==> config.mk <==
export PLATFORM = ihp-sg13g2
export DESIGN_NAME = alu_mdu
export DESIGN_NICKNAME = d
export VERILOG_FILES = /design/src/rtl/alu_pkg.sv /design/src/rtl/mdu_iter.sv /design/src/rtl/alu_mdu.sv
export SDC_FILE = /design/constraint.sdc
export NUM_CORES = 1
export LEC_CHECK = 0
export ABC_AREA = 1
export CAP_MARGIN = 40
export CELL_PAD_IN_SITES_DETAIL_PLACEMENT = 1
export CELL_PAD_IN_SITES_GLOBAL_PLACEMENT = 2
export CORE_ASPECT_RATIO = 0.8
export CORE_UTILIZATION = 35
export DETAILED_ROUTE_END_ITERATION = 8
export DONT_BUFFER_PORTS = 1
export MAX_ROUTING_LAYER = Metal4
export PLACE_DENSITY_LB_ADDON = 0.1
export SYNTH_ARGS = -nofsm -noshare
export SYNTH_HDL_FRONTEND = slang
export SYNTH_SLANG_ARGS = --single-unit
==> constraint.sdc <==
create_clock -name clk -period 3.3 [get_ports clk]
set_input_delay 0.33 -clock clk [delete_from_list [all_inputs] [get_ports clk]]
set_output_delay 0.33 -clock clk [all_outputs]
set_load 0.02 [all_outputs]
==> src/rtl/alu_pkg.sv <==
// Shared definitions for the execute-stage ALU and its multiply/divide unit:
// operation encoding, FSM state encoding and a small op-class helper.
package alu_pkg;

    localparam logic [3:0] ALU_ADD   = 4'd0;
    localparam logic [3:0] ALU_SUB   = 4'd1;
    localparam logic [3:0] ALU_OR    = 4'd2;
    localparam logic [3:0] ALU_LUI   = 4'd3;
    localparam logic [3:0] ALU_AND   = 4'd4;
    localparam logic [3:0] ALU_XOR   = 4'd5;
    localparam logic [3:0] ALU_SLT   = 4'd6;
    localparam logic [3:0] ALU_SLTU  = 4'd7;
    localparam logic [3:0] ALU_NOR   = 4'd8;
    localparam logic [3:0] ALU_MULT  = 4'd9;
    localparam logic [3:0] ALU_MULTU = 4'd10;
    localparam logic [3:0] ALU_DIV   = 4'd11;
    localparam logic [3:0] ALU_DIVU  = 4'd12;
    localparam logic [3:0] ALU_MTHI  = 4'd13;
    localparam logic [3:0] ALU_MTLO  = 4'd14;

    typedef enum logic [1:0] {
        S_IDLE = 2'd0,
        S_RUN  = 2'd1,
        S_FIX  = 2'd2
    } mdu_state_t;

    // True for the ops that occupy the iterative unit for WIDTH+1 cycles.
    function automatic logic is_muldiv(input logic [3:0] op);
        return (op == ALU_MULT) || (op == ALU_MULTU) ||
               (op == ALU_DIV)  || (op == ALU_DIVU);
    endfunction

endpackage

==> src/rtl/mdu_iter.sv <==
// Iterative multiply/divide datapath: operand magnitudes are latched on load,
// one shift-add or restoring-subtract step runs per i_step cycle, and the
// sign-corrected HI/LO result is presented combinationally for the FIX cycle.
module mdu_iter
    import alu_pkg::*;
#(
    parameter int WIDTH = 32,
    parameter int CNT_W = $clog2(WIDTH) + 1
) (
    input  logic             clk,
    input  logic             rst_n,
    input  logic             i_load,
    input  logic             i_step,
    input  logic [WIDTH-1:0] i_a,
    input  logic [WIDTH-1:0] i_b,
    input  logic [3:0]       i_op,
    output logic             o_last,
    output logic [WIDTH-1:0] o_hi,
    output logic [WIDTH-1:0] o_lo
);

    // r_acc: upper product half / partial remainder
    // r_mq : multiplier shifting out / dividend shifting out, quotient in
    // r_md : multiplicand / divisor magnitude
    logic [WIDTH-1:0] r_acc;
    logic [WIDTH-1:0] r_mq;
    logic [WIDTH-1:0] r_md;
    logic [CNT_W-1:0] r_cnt;
    logic             r_is_div;
    logic             r_neg_p;   // product / quotient negative
    logic             r_neg_r;   // remainder negative (dividend sign)
    logic             r_dz;      // divisor was zero

    logic             w_signed;
    logic             w_div_op;
    logic             w_a_neg;
    logic             w_b_neg;
    logic [WIDTH-1:0] w_a_mag;
    logic [WIDTH-1:0] w_b_mag;
    logic [WIDTH:0]   w_madd;
    logic [WIDTH:0]   w_rsh;
    logic [WIDTH:0]   w_dsub;
    logic             w_qbit;
    logic [2*WIDTH-1:0] w_prod;

    // Operand decode for the load cycle and per-step arithmetic.
    always_comb begin
        w_signed = (i_op == ALU_MULT) || (i_op == ALU_DIV);
        w_div_op = (i_op == ALU_DIV)  || (i_op == ALU_DIVU);
        w_a_neg  = w_signed & i_a[WIDTH-1];
        w_b_neg  = w_signed & i_b[WIDTH-1];
        w_a_mag  = w_a_neg ? (~i_a + 1'b1) : i_a;
        w_b_mag  = w_b_neg ? (~i_b + 1'b1) : i_b;

        w_madd   = {1'b0, r_acc} + (r_mq[0] ? {1'b0, r_md} : '0);
        w_rsh    = {r_acc, r_mq[WIDTH-1]};
        // Partial remainder stays below the divisor, so bit WIDTH of the
        // difference is a clean borrow flag (and with a zero divisor every
        // step "succeeds", leaving quotient all ones and remainder = dividend).
        w_dsub   = w_rsh - {1'b0, r_md};
        w_qbit   = ~w_dsub[WIDTH];
    end

    // Load magnitudes/signs, then advance one iteration per step cycle.
    always_ff @(posedge clk or negedge rst_n) begin
        if (!rst_n) begin
            r_acc    <= '0;
            r_mq     <= '0;
            r_md     <= '0;
            r_cnt    <= '0;
            r_is_div <= 1'b0;
            r_neg_p  <= 1'b0;
            r_neg_r  <= 1'b0;
            r_dz     <= 1'b0;
        end else if (i_load) begin
            r_acc    <= '0;
            r_mq     <= w_a_mag;
            r_md     <= w_b_mag;
            r_cnt    <= '0;
            r_is_div <= w_div_op;
            r_neg_p  <= w_a_neg ^ w_b_neg;
            r_neg_r  <= w_a_neg;
            r_dz     <= (i_b == '0);
        end else if (i_step) begin
            r_cnt <= r_cnt + CNT_W'(1);
            if (r_is_div) begin
                r_acc <= w_qbit ? w_dsub[WIDTH-1:0] : w_rsh[WIDTH-1:0];
                r_mq  <= {r_mq[WIDTH-2:0], w_qbit};
            end else begin
                {r_acc, r_mq} <= {w_madd, r_mq[WIDTH-1:1]};
            end
        end
    end

    // Sign fix-up of the finished magnitudes into HI/LO form.
    always_comb begin
        o_last = (r_cnt == CNT_W'(WIDTH - 1));
        w_prod = {r_acc, r_mq};
        if (r_neg_p) begin
            w_prod = ~w_prod + 1'b1;
        end
        if (r_is_div) begin
            o_lo = r_dz ? '1 : (r_neg_p ? (~r_mq + 1'b1) : r_mq);
            o_hi = r_neg_r ? (~r_acc + 1'b1) : r_acc;
        end else begin
            o_hi = w_prod[2*WIDTH-1:WIDTH];
            o_lo = w_prod[WIDTH-1:0];
        end
    end

endmodule

==> src/rtl/alu_mdu.sv <==
// Execute-stage ALU: combinational arithmetic/logic result plus an iterative
// multiply/divide unit writing HI/LO, with a start/busy/done handshake used
// by the controller to stall the pipeline.
module alu_mdu
    import alu_pkg::*;
#(
    parameter int WIDTH = 32,
    parameter int CNT_W = $clog2(WIDTH) + 1
) (
    input  logic             clk,
    input  logic             rst_n,
    input  logic [WIDTH-1:0] a,
    input  logic [WIDTH-1:0] b,
    input  logic [3:0]       op,
    input  logic             start,
    output logic [WIDTH-1:0] aluout,
    output logic             zero,
    output logic             overflow,
    output logic             busy,
    output logic             done,
    output logic [WIDTH-1:0] hi,
    output logic [WIDTH-1:0] lo
);

    mdu_state_t       r_state;
    mdu_state_t       w_next;
    logic [WIDTH-1:0] r_hi;
    logic [WIDTH-1:0] r_lo;
    logic             r_done;

    logic             w_load;
    logic             w_step;
    logic             w_fix;
    logic             w_mthi;
    logic             w_mtlo;
    logic             w_last;
    logic [WIDTH-1:0] w_res_hi;
    logic [WIDTH-1:0] w_res_lo;

    logic [WIDTH-1:0] w_sum;
    logic [WIDTH-1:0] w_diff;
    logic [WIDTH-1:0] w_aluout;
    logic             w_ovf;

    // Combinational ALU result, independent of the multiply/divide unit.
    always_comb begin
        w_sum    = a + b;
        w_diff   = a - b;
        w_aluout = '0;
        w_ovf    = 1'b0;
        case (op)
            ALU_ADD: begin
                w_aluout = w_sum;
                w_ovf    = (a[WIDTH-1] == b[WIDTH-1]) && (w_sum[WIDTH-1] != a[WIDTH-1]);
            end
            ALU_SUB: begin
                w_aluout = w_diff;
                w_ovf    = (a[WIDTH-1] != b[WIDTH-1]) && (w_diff[WIDTH-1] != a[WIDTH-1]);
            end
            ALU_OR:   w_aluout = a | b;
            ALU_LUI:  w_aluout = {b[WIDTH/2-1:0], {(WIDTH/2){1'b0}}};
            ALU_AND:  w_aluout = a & b;
            ALU_XOR:  w_aluout = a ^ b;
            ALU_SLT:  w_aluout = {{(WIDTH-1){1'b0}}, ($signed(a) < $signed(b))};
            ALU_SLTU: w_aluout = {{(WIDTH-1){1'b0}}, (a < b)};
            ALU_NOR:  w_aluout = ~(a | b);
            default:  w_aluout = '0;
        endcase
    end

    // FSM state register.
    always_ff @(posedge clk or negedge rst_n) begin
        if (!rst_n) begin
            r_state <= S_IDLE;
        end else begin
            r_state <= w_next;
        end
    end

    // Next-state and control strobes; start is only honoured in IDLE.
    always_comb begin
        w_next = r_state;
        w_load = 1'b0;
        w_step = 1'b0;
        w_fix  = 1'b0;
        w_mthi = 1'b0;
        w_mtlo = 1'b0;
        case (r_state)
            S_IDLE: begin
                if (start) begin
                    if (is_muldiv(op)) begin
                        w_load = 1'b1;
                        w_next = S_RUN;
                    end
                    w_mthi = (op == ALU_MTHI);
                    w_mtlo = (op == ALU_MTLO);
                end
            end
            S_RUN: begin
                w_step = 1'b1;
                if (w_last) begin
                    w_next = S_FIX;
                end
            end
            S_FIX: begin
                w_fix  = 1'b1;
                w_next = S_IDLE;
            end
            default: w_next = S_IDLE;
        endcase
    end

    // HI/LO registers and the done pulse that accompanies a new result.
    always_ff @(posedge clk or negedge rst_n) begin
        if (!rst_n) begin
            r_hi   <= '0;
            r_lo   <= '0;
            r_done <= 1'b0;
        end else begin
            r_done <= w_fix;
            if (w_fix) begin
                r_hi <= w_res_hi;
                r_lo <= w_res_lo;
            end else begin
                if (w_mthi) r_hi <= a;
                if (w_mtlo) r_lo <= a;
            end
        end
    end

    mdu_iter #(
        .WIDTH (WIDTH),
        .CNT_W (CNT_W)
    ) u_mdu_iter (
        .clk    (clk),
        .rst_n  (rst_n),
        .i_load (w_load),
        .i_step (w_step),
        .i_a    (a),
        .i_b    (b),
        .i_op   (op),
        .o_last (w_last),
        .o_hi   (w_res_hi),
        .o_lo   (w_res_lo)
    );

    assign aluout   = w_aluout;
    assign zero     = (w_aluout == '0);
    assign overflow = w_ovf;
    assign busy     = (r_state != S_IDLE);
    assign done     = r_done;
    assign hi       = r_hi;
    assign lo       = r_lo;

endmodule
==> metrics.md, run 1 <==
| Metric | Value |
|---|---|
| Final Hold Viols | `0` |
| Arrival time at the worst endpoint | `4.24 ns` |
| Die Span Y | `approximately 300 um` |
| Worst R2R Path Depth | `44` |
| Bufs on Longest Clock Path | `3` |
| Worst flop-to-flop path endpoint | `u_mdu_iter.r_acc[20]` |
| Largest net degree at the start of global routing | `174` |
| Synth warn | `1` |
| Worst slew margin | `76.8%` |
| Crit path depth | `44` |
| Register area | `0.00849 mm^2` |
| Final std cells w/o fill | `3955` |
| Slowest stage delay, CP | `0.23 ns` |
| Total Wirelength | `roughly 130000 um` |
| Netlist cell types | `33` |
| CP Max Fanout | `3` |
| Leakage | `2800 nW` |
| Max_cap viols | `0` |
| Row Count | `between 70 and 80` |
| Final setup fails | `78` |
| First-pass GRT wire length | `184000 um` |
| TritonRoute pass-1 iters | `5` |
| Worst path top cell family by delay | `simple AND/OR/NAND/NOR gates` |
| Worst-path clk slew | `0.02 ns` |
| Die width | `373 um` |
| Top Ports | `171` |
| DRT antenna net count | `0` |
| Crit-path most repeated cell | `buf_1` |
| Worst setup SP type | `register` |
| Synth top area cells | `dfrbpq_1, nand2_1, nor2_1, nand3_1, o21ai_1` |
| Mean Syn Cell Area | `approximately 11 um^2` |
| Outcome | `finished with violations` |
| Share of cells above drive strength 1 | `11.5%` |
| Num CTS Buffers | `49` |
| Post-synthesis register bit count | `around 170` |
| R2r setup slk | `-0.76 ns` |
| IR drop worst, VDD | `around 11000 uV` |
| Mapped cell area | `0.0321 mm^2` |
| H-tree depth | `5` |
| Measured slew at the worst slew-check pin | `0.581 ns` |
| Failing checks | `fanout limit, setup timing` |
| Worst endpoint required time | `3.48 ns` |
| Pwr/cell area | `418 mW/mm^2` |
| Hold buffers post-CTS | `0` |
| Gpl congestion | `just over 0.6` |
| 1st-iter DRT viols | `approximately 1500` |
| Final worst-path setup slack | `-0.764 ns` |
| Total grt overflow | `0` |
| Filler cell count | `7168` |
| End of the critical path | `u_mdu_iter.r_acc[20]` |
| Critical Path Start | `u_mdu_iter.r_md[0]` |
| CTS tree | `built` |
| Post-Synthesis Net Count | `a little over 3000` |
| Max-fanout violation count | `1` |
| Initial antenna violation count | `0` |
| PortBufs | `0` |
| Vias in the first global route | `approximately 24000` |
| Synth top area share | `26.4%` |
| Die area | `between 0.1 and 0.15 mm^2` |
| Min Tclk post-route | `between 4 and 5 ns` |
| DR DRC count | `0` |
| Buf/Inv on CP | `17` |
| Nets | `4015` |
| Reg-to-reg critical path startpoint | `u_mdu_iter.r_md[0]` |
| Multi-input logic area | `a little over 0.02 mm^2` |
| Placed cells | `3373` |
| Crit end category | `register` |
| Worst hold path type | `in2async` |
| Antenna diodes | `0` |
| Fmax | `246 MHz` |
| Via count | `24425` |
| CP Class | `reg2reg` |
| Worst clock skew | `0.0191 ns` |
| Vias per cell | `6.18` |
| Syn Inst Count | `3014` |
| Area of placed instances | `0.0348 mm^2` |
| Initial core utilization | `between 30% and 40%` |
| Clock Sinks | `173` |
| Critical Path Slowest Stage Cell | `dfrbpq_2` |
| Leading area contributor after synthesis | `dfrbpq_1` |
| Core Region | `0.0907 mm^2` |
| Sequential share of the synthesized area | `26.4%` |
| Worst-Skew Late Latency | `0.31 ns` |
| Tapcells | `0` |
| Overall routing resource usage | `19.1%` |
| Post-DP HPWL | `92900 um` |
| Crit share post-route | `123%` |
| WL/cell | `32.4 um` |
| Root Driver | `buf_16` |
| Fin area | `0.0426 mm^2` |
| Overall Power | `0.0178 W` |
| Area Growth Syn to Fin | `32.7%` |
| Max-slew violation count | `0` |
| RSZ-0062 raised after global routing | `yes` |
final cells by class:
class	count	share of cell area, %
clock buffers	49	5.22
clock inverters	13	0.166
repair buffers	1125	21.1
multi-input cells	2251	48.8
inverters	344	4.74
flip-flops and latches	173	19.9
cells by family after synthesis:
| kind of cell | count (synthesis) | synth area share, % |
|---|---|---|
| XOR/XNOR | 114 | 5.16 |
| flip-flops | 173 | 26.4 |
| AND/OR/NAND/NOR | 1525 | 38.2 |
| AO/OA/AOI/OAI | 612 | 18.4 |
| buffers and inverters | 590 | 11.8 |
layout by cell type (no fill, tap or decap), types with 7 or more instances in the layout:
master    instances
inv_1           319
nand2b_1         67
nor2_1          315
o21ai_1         243
nand3b_1         23
xor2_1           14
buf_2            39
buf_1          1044
buf_16           55
buf_4             7
inv_2            25
nand3_1         246
inv_4             9
buf_8            29
dfrbpq_2          7
nand4_1          18
a21oi_2          30
nand2_1         490
a22oi_1         121
nor2b_1          30
nor3_2           12
nor3_1           69
and2_1            7
nand2_2         179
xnor2_1         100
a221oi_1         14
nor2_2           43
dfrbpq_1        166
a21oi_1         198
state kept, by name (all words and copies together), names as in the netlist, 2 cells and up:
| signal | count |
|---|---|
| lo | 32 |
| r_state | 2 |
| u_mdu_iter.r_mq | 32 |
| u_mdu_iter.r_md | 32 |
| u_mdu_iter.r_cnt | 6 |
| u_mdu_iter.r_acc | 32 |
| hi | 32 |
power breakdown:
group	switching, W	internal [W]
clock	0.000898	0.00216
combinational	0.00551	0.00401
sequential	0.000943	0.00427
total	0.00735	0.0104
cells in the mapped netlist (all sizes together):
master	instances
a21o	6
a21oi	228
a221oi	14
a22oi	121
and2	9
and3	5
and4	1
buf	246
dfrbpq	173
inv	344
nand2	669
nand2b	73
nand3	246
nand3b	23
nand4	18
nor2	358
nor2b	35
nor3	81
nor4	7
o21ai	243
xnor2	100
xor2	14
stage by stage:
stage | setup slack (ns) | setup TNS (ns) | hold slack, ns | utilization, %
3_3_place_gp | -0.455 | -22.21 | 0.277 | 38.4
3_5_place_dp | -0.601 | -32.62 | 0.278 | 38.4
4_1_cts | -0.399 | -14.21 | 0.124 | 45.4
6_report | -0.764 | -33.80 | 0.153 | 46.9
2_1_floorplan | -0.104 | -0.143 | 0.265 | -
5_1_grt | -1.02 | -59.53 | 0.153 | 46.9
how the worst min path moves through the flow:
stage	start	end	slack [ns]	cells after the start
global route	b[11]	u_mdu_iter.r_md[11]	0.15	2
global placement	u_mdu_iter.r_cnt[2]	u_mdu_iter.r_cnt[2]	0.28	2
CTS	b[22]	u_mdu_iter.r_md[22]	0.12	2
floorplan	u_mdu_iter.r_cnt[2]	u_mdu_iter.r_cnt[2]	0.26	2
finish	rst_n	u_mdu_iter.r_cnt[3]	0.15	0
detailed placement	u_mdu_iter.r_cnt[2]	u_mdu_iter.r_cnt[2]	0.28	2
metal layers:
metal | up-vias | track usage [%] | wire length, um
Metal1 | 11779 | - | -
Metal2 | 11677 | 33.4 | 65300
Metal3 | 969 | 20.9 | 51900
Metal4 | 0 | 2.53 | 10800
Metal5 | - | - | 0
timing repair:
item,in CTS,in global routing
endpoints found under the setup margin,79,95
setup buffers,449,185
gates resized for setup,164,194
pin swaps,46,85
Note: power is estimated with default switching activity, not from simulation.
==> inputs of run 2 (changes only) <==
Settings changed: SETUP_SLACK_MARGIN set to 0.3.
==> metrics.md, run 2 (synthesis results as in run 1) <==
| Metric | Value |
|---|---|
| Die Span Y | `around 300 um` |
| Clock Sinks | `around 170` |
| H-tree depth | `5` |
| Final Hold Slack | `0.155 ns` |
| Failing checks | `fanout limit, setup timing` |
| TritonRoute pass-1 iters | `7` |
| IR drop worst, VDD | `19900 uV` |
| Die width | `373 um` |
| Row Count | `71` |
| Vias per cell | `6.23` |
| Crit-path most repeated cell | `buf_1` |
| Outcome | `finished with violations` |
| Core Region | `0.0907 mm^2` |
| RSZ-0062 raised after global routing | `yes` |
| Measured slew at the worst slew-check pin | `0.677 ns` |
| CTS tree | `built` |
| Largest net degree at the start of global routing | `174` |
| Vias in the first global route | `24191` |
| Max_cap viols | `0` |
| Worst slack at placement | `-0.601 ns` |
| Total grt overflow | `0` |
| Via count | `24608` |
| Most common cell after layout, fill and taps aside | `buf_1` |
| Fmax | `237 MHz` |
| Die area | `~0.11 mm^2` |
| Final Hold Viols | `0` |
| DR DRC count | `0` |
| Worst clock skew | `around 0.0077 ns` |
| Leakage | `2780 nW` |
| Worst endpoint required time | `3.48 ns` |
| Worst-path clk slew | `0.03 ns` |
| Max-fanout violation count | `1` |
| Slowest stage delay, CP | `0.22 ns` |
| Root Driver | `buf_16` |
| Post-DP HPWL | `92600 um` |
| Worst slew margin | `73.0%` |
| Max-slew violation count | `0` |
| Most frequent cells in the layout | `buf_1, nand2_1, nor2_1, inv_1, nand3_1` |
| Area Growth Syn to Fin | `34.7%` |
| Crit share post-route | `128%` |
| Final worst-path setup slack | `-0.924 ns` |
| WL/cell | `32.6 um` |
| Initial antenna violation count | `0` |
| Pwr/cell area | `425 mW/mm^2` |
| Share of cells above drive strength 1 | `15.1%` |
| 1st-iter DRT viols | `1703` |
| Worst-Skew Late Latency | `~0.3 ns` |
| Tapcells | `0` |
| Antenna diodes | `0` |
| Bufs on Longest Clock Path | `3` |
| Min Tclk post-route | `4.22 ns` |
| DRT antenna net count | `0` |
| Num CTS Buffers | `49` |
| Worst setup SP type | `register` |
| Final setup fails | `79` |
| PortBufs | `0` |
| Overall routing resource usage | `18.8%` |
| First-pass GRT wire length | `approximately 180000 um` |
| Initial core utilization | `35.4%` |
| Nets | `approximately 4000` |
| Crit end category | `register` |
| CP Class | `reg2reg` |
| Gpl congestion | `0.626` |
| CP Max Fanout | `6` |
| Arrival time at the worst endpoint | `4.40 ns` |
| Worst hold path type | `in2reg` |
| Total Wirelength | `roughly 130000 um` |
| Critical Path Slowest Stage Cell | `dfrbpq_2` |
| Top Ports | `171` |
## run 2: cell count changes in the layout (fill, tap and decap cells not counted), moves of 4 or more
cell     delta
a21oi_1     -6
a21oi_2     +6
buf_1     -133
buf_2     +105
buf_8      +24
inv_1      -14
inv_2      +14
nand2_1     +8
nand2_2     -8
nor3_1      -4
nor3_2      +4
## run 2: critical path: cells and delay by family (launching register included)
family,cells,cell delay (ns)
buffers and inverters,43,3.21
AND/OR/NAND/NOR,8,0.59
flip-flops,1,0.22
AO/OA/AOI/OAI,1,0.09
## run 2: timing repair
item | in CTS | in global routing
pin swaps | 59 | 115
hold buffers | 0 | 0
setup endpoints to repair | 92 | 108
endpoints found under the hold margin | 0 | 0
resized for setup | 152 | 339
setup buffers | 381 | 149
## run 2: path summary, 6_finish.rpt
kind,startpoint,end,slack [ns],cells past startpoint
setup reg to reg,u_mdu_iter.r_mq[0],u_mdu_iter.r_acc[2],-0.92,52
setup / recovery,u_mdu_iter.r_mq[0],u_mdu_iter.r_acc[2],-0.92,52
min in group asynchronous,rst_n,u_mdu_iter.r_cnt[1],0.16,0
hold / removal,b[30],u_mdu_iter.r_md[30],0.15,2
max in group asynchronous,rst_n,hi[29],2.95,0
hold reg to reg,u_mdu_iter.r_cnt[2],u_mdu_iter.r_cnt[2],0.28,2
## run 2: stage by stage
| stage | utilization, % | cells | TNS, ns | total power [W] | instance area [um^2] |
|---|---|---|---|---|---|
| floorplan | - | 3014 | -0.185 | 0.00949 | 32400 |
| global placement | 38.4 | 3358 | -18.86 | 0.0117 | 34800 |
| detailed placement | 38.4 | 3358 | -31.02 | 0.0119 | 34800 |
| CTS | 44.9 | 3801 | -13.09 | 0.0165 | 40700 |
| global route | 47.6 | 3950 | -56.59 | 0.0194 | 43200 |
| finish | 47.6 | 3950 | -35.31 | 0.0184 | 43200 |
## run 2: layout make-up
type | instances | area [um^2]
Fill cell | 7132 | 47500
Sequential cell | 173 | 8490
Clock buffer | 49 | 2220
Clock inverter | 13 | 70.8
Inverter | 344 | 2080
Timing Repair Buffer | 1120 | 9530
Multi-Input combinational cell | 2251 | 20800
## run 2: metal layers
| layer | vias to the layer above | wire (um) | GRT usage [%] |
|---|---|---|---|
| Metal1 | 11766 | - | - |
| Metal2 | 11754 | 65300 | 32.8 |
| Metal3 | 1088 | 52400 | 21.0 |
| Metal4 | 0 | 11200 | 2.00 |
| Metal5 | - | 0 | - |
## run 2: power by group
group	switching [W]	internal (W)
sequential	0.000943	0.00426
clock	0.000906	0.00216
combinational	0.00564	0.00445
total	0.00749	0.0109
==> inputs of run 3 (changes only) <==
Settings changed: ABC_AREA 1 to not set, BUFFER_PORTS_ARGS set to -buffer_cell sg13g2_buf_2, DONT_BUFFER_PORTS 1 to not set.
==> metrics.md, run 3 <==
| Metric | Value |
|---|---|
| Outcome | `finished with violations` |
| Failing checks | `fanout limit, setup timing` |
| Worst clock skew | `0.00674 ns` |
| Post-synthesis register bit count | `173` |
| Post-Synthesis Net Count | `3220` |
| Worst setup SP type | `input port` |
| Gpl congestion | `0.632` |
| Cell with the most instances after synthesis | `o21ai_1` |
| Num CTS Buffers | `~50` |
| Max-fanout violation count | `1` |
| H-tree depth | `5` |
| Vias per cell | `6.54` |
| Critical Path Slowest Stage Cell | `and4_1` |
| Arrival time at the worst endpoint | `3.35 ns` |
| Main flop type after synthesis | `dfrbpq_1` |
| CP Class | `in2out` |
| CTS tree | `built` |
| Bufs on Longest Clock Path | `3` |
| Die Span Y | `326 um` |
| Root Driver | `buf_16` |
| Netlist cell types | `38` |
| Initial antenna violation count | `0` |
| Mean Syn Cell Area | `11.8 um^2` |
| Initial core utilization | `35.5%` |
| TritonRoute pass-1 iters | `5` |
| Tapcells | `0` |
| Crit share post-route | `111%` |
| DRT antenna net count | `0` |
| CP Max Fanout | `5` |
| Final worst-path setup slack | `-0.376 ns` |
| Fin util | `between 40% and 50%` |
| Clock Sinks | `173` |
| Sequential share of the synthesized area | `around 23%` |
| Overall routing resource usage | `17.7%` |
| PortBufs | `170` |
| Slowest stage delay, CP | `0.19 ns` |
| Max_cap viols | `0` |
| Via count | `24549` |
| Placed cells | `3517` |
| Most frequent cells in the layout | `buf_1, o21ai_1, nand2_1, buf_2, nor2_1` |
| Max-slew violation count | `0` |
| Core Region | `0.105 mm^2` |
| Crit end category | `primary output` |
| Pwr/cell area | `378 mW/mm^2` |
| Area of placed instances | `0.0397 mm^2` |
| Row Count | `76` |
| Worst hold path type | `reg2reg` |
| RSZ-0062 raised after global routing | `yes` |
| DR DRC count | `0` |
| Worst slew margin | `66.2%` |
| Synth top area cells | `dfrbpq_1, o21ai_1, xnor2_1, nand2_1, buf_1` |
| Fin area | `0.0446 mm^2` |
| Worst endpoint required time | `2.97 ns` |
| Measured slew at the worst slew-check pin | `around 0.85 ns` |
| Worst-Skew Late Latency | `0.30 ns` |
| First-pass GRT wire length | `194000 um` |
| Total grt overflow | `0` |
| Synth top area share | `a little under a quarter` |
| Leakage | `3610 nW` |
| Die width | `399 um` |
| Min Tclk post-route | `3.68 ns` |
| Share of cells above drive strength 1 | `13.0%` |
| Final Hold Viols | `0` |
| Most frequent cells after synthesis | `o21ai_1, nand2_1, buf_1, nor2_1, xnor2_1` |
| Worst-path clk slew | `roughly 0.020 ns` |
| Nets | `3816` |
| Largest net degree at the start of global routing | `17` |
| Fmax | `about 270 MHz` |
| WL/cell | `approximately 36 um` |
| Synth warn | `1` |
| Antenna diodes | `0` |
| Crit-path most repeated cell | `buf_2` |
| Total Wirelength | `around 130000 um` |
| Leading area contributor after synthesis | `dfrbpq_1` |
| Most common cell after layout, fill and taps aside | `buf_1` |
| IR drop worst, VDD | `roughly 12000 uV` |
| Final std cells w/o fill | `3756` |
| Syn Inst Count | `between 3000 and 4000` |
| Mapped cell area | `roughly 0.037 mm^2` |
| Final setup fails | `10` |
| Vias in the first global route | `25303` |
| Top Ports | `171` |
| Final Hold Slack | `0.292 ns` |
| Post-DP HPWL | `108000 um` |
| 1st-iter DRT viols | `1355` |
| Die area | `0.130 mm^2` |
| Area Growth Syn to Fin | `20.1%` |
| Overall Power | `around 0.017 W` |
run 3: cell type report:
| type | count | area, um^2 |
|---|---|---|
| clock buffer | 49 | 2220 |
| multi-input combinational | 2445 | 24700 |
| timing repair buffer | 959 | 8500 |
| sequential | 173 | 8500 |
| fill | 7950 | 59900 |
| inverter | 117 | 659 |
| clock inverter | 13 | 70.8 |
run 3: logic make-up after synthesis:
| family | count (synthesis) | synth area share (%) |
|---|---|---|
| AND/OR/NAND/NOR | 1223 | 28.7 |
| AO/OA/AOI/OAI | 876 | 23.2 |
| buffers and inverters | 531 | 11.6 |
| XOR/XNOR | 327 | 12.8 |
| flip-flops | 173 | 22.8 |
| multiplexers | 19 | 0.928 |
run 3: metal layers:
| metal | vias up | global-route usage, % | routed length, um |
|---|---|---|---|
| Metal1 | 11973 | - | - |
| Metal2 | 11907 | 29.8 | 66500 |
| Metal3 | 669 | 21.5 | 61200 |
| Metal4 | 0 | 0.849 | 5750 |
| Metal5 | - | - | 0 |
run 3: worst max-delay path, delay by kind of cell:
kind            cells  cell delay (ns)
buf+inv            11             1.13
simple gates        8             1.01
compound gates      7             0.76
xor+xnor            1             0.11
run 3: report_power, final:
part / switching (W) / total, W / internal (W)
logic: 0.00506 / 0.00887 / 0.00381
registers: 0.000723 / 0.00494 / 0.00421
clock network: 0.000890 / 0.00306 / 0.00216
run 3: per-stage QoR:
stage	setup TNS [ns]	setup WS, ns
after floorplan	0	0.187
after global placement	-0.372	-0.246
after detailed placement	-2.02	-0.338
after CTS	-0.547	-0.227
after global routing	-5.20	-0.640
final	-1.79	-0.376
run 3: final timing paths:
| check | slack [ns] | endpoint | start | cells after the start |
|---|---|---|---|---|
| setup / recovery | -0.38 | zero | b[9] | 27 |
| hold / removal | 0.29 | r_state[1] | u_mdu_iter.r_cnt[5] | 1 |
| hold reg to reg | 0.29 | r_state[1] | u_mdu_iter.r_cnt[5] | 1 |
| setup reg to reg | -0.07 | lo[10] | u_mdu_iter.r_mq[2] | 37 |
| max in group asynchronous | 2.04 | lo[2] | rst_n | 5 |
| min in group asynchronous | 0.43 | u_mdu_iter.r_md[6] | rst_n | 2 |
run 3: what timing repair did:
action	4_1_cts	5_1_grt
setup buffers	109	68
endpoints found under the setup margin	66	80
gates resized for setup	73	148
hold buffers	0	0
pin swaps	57	92
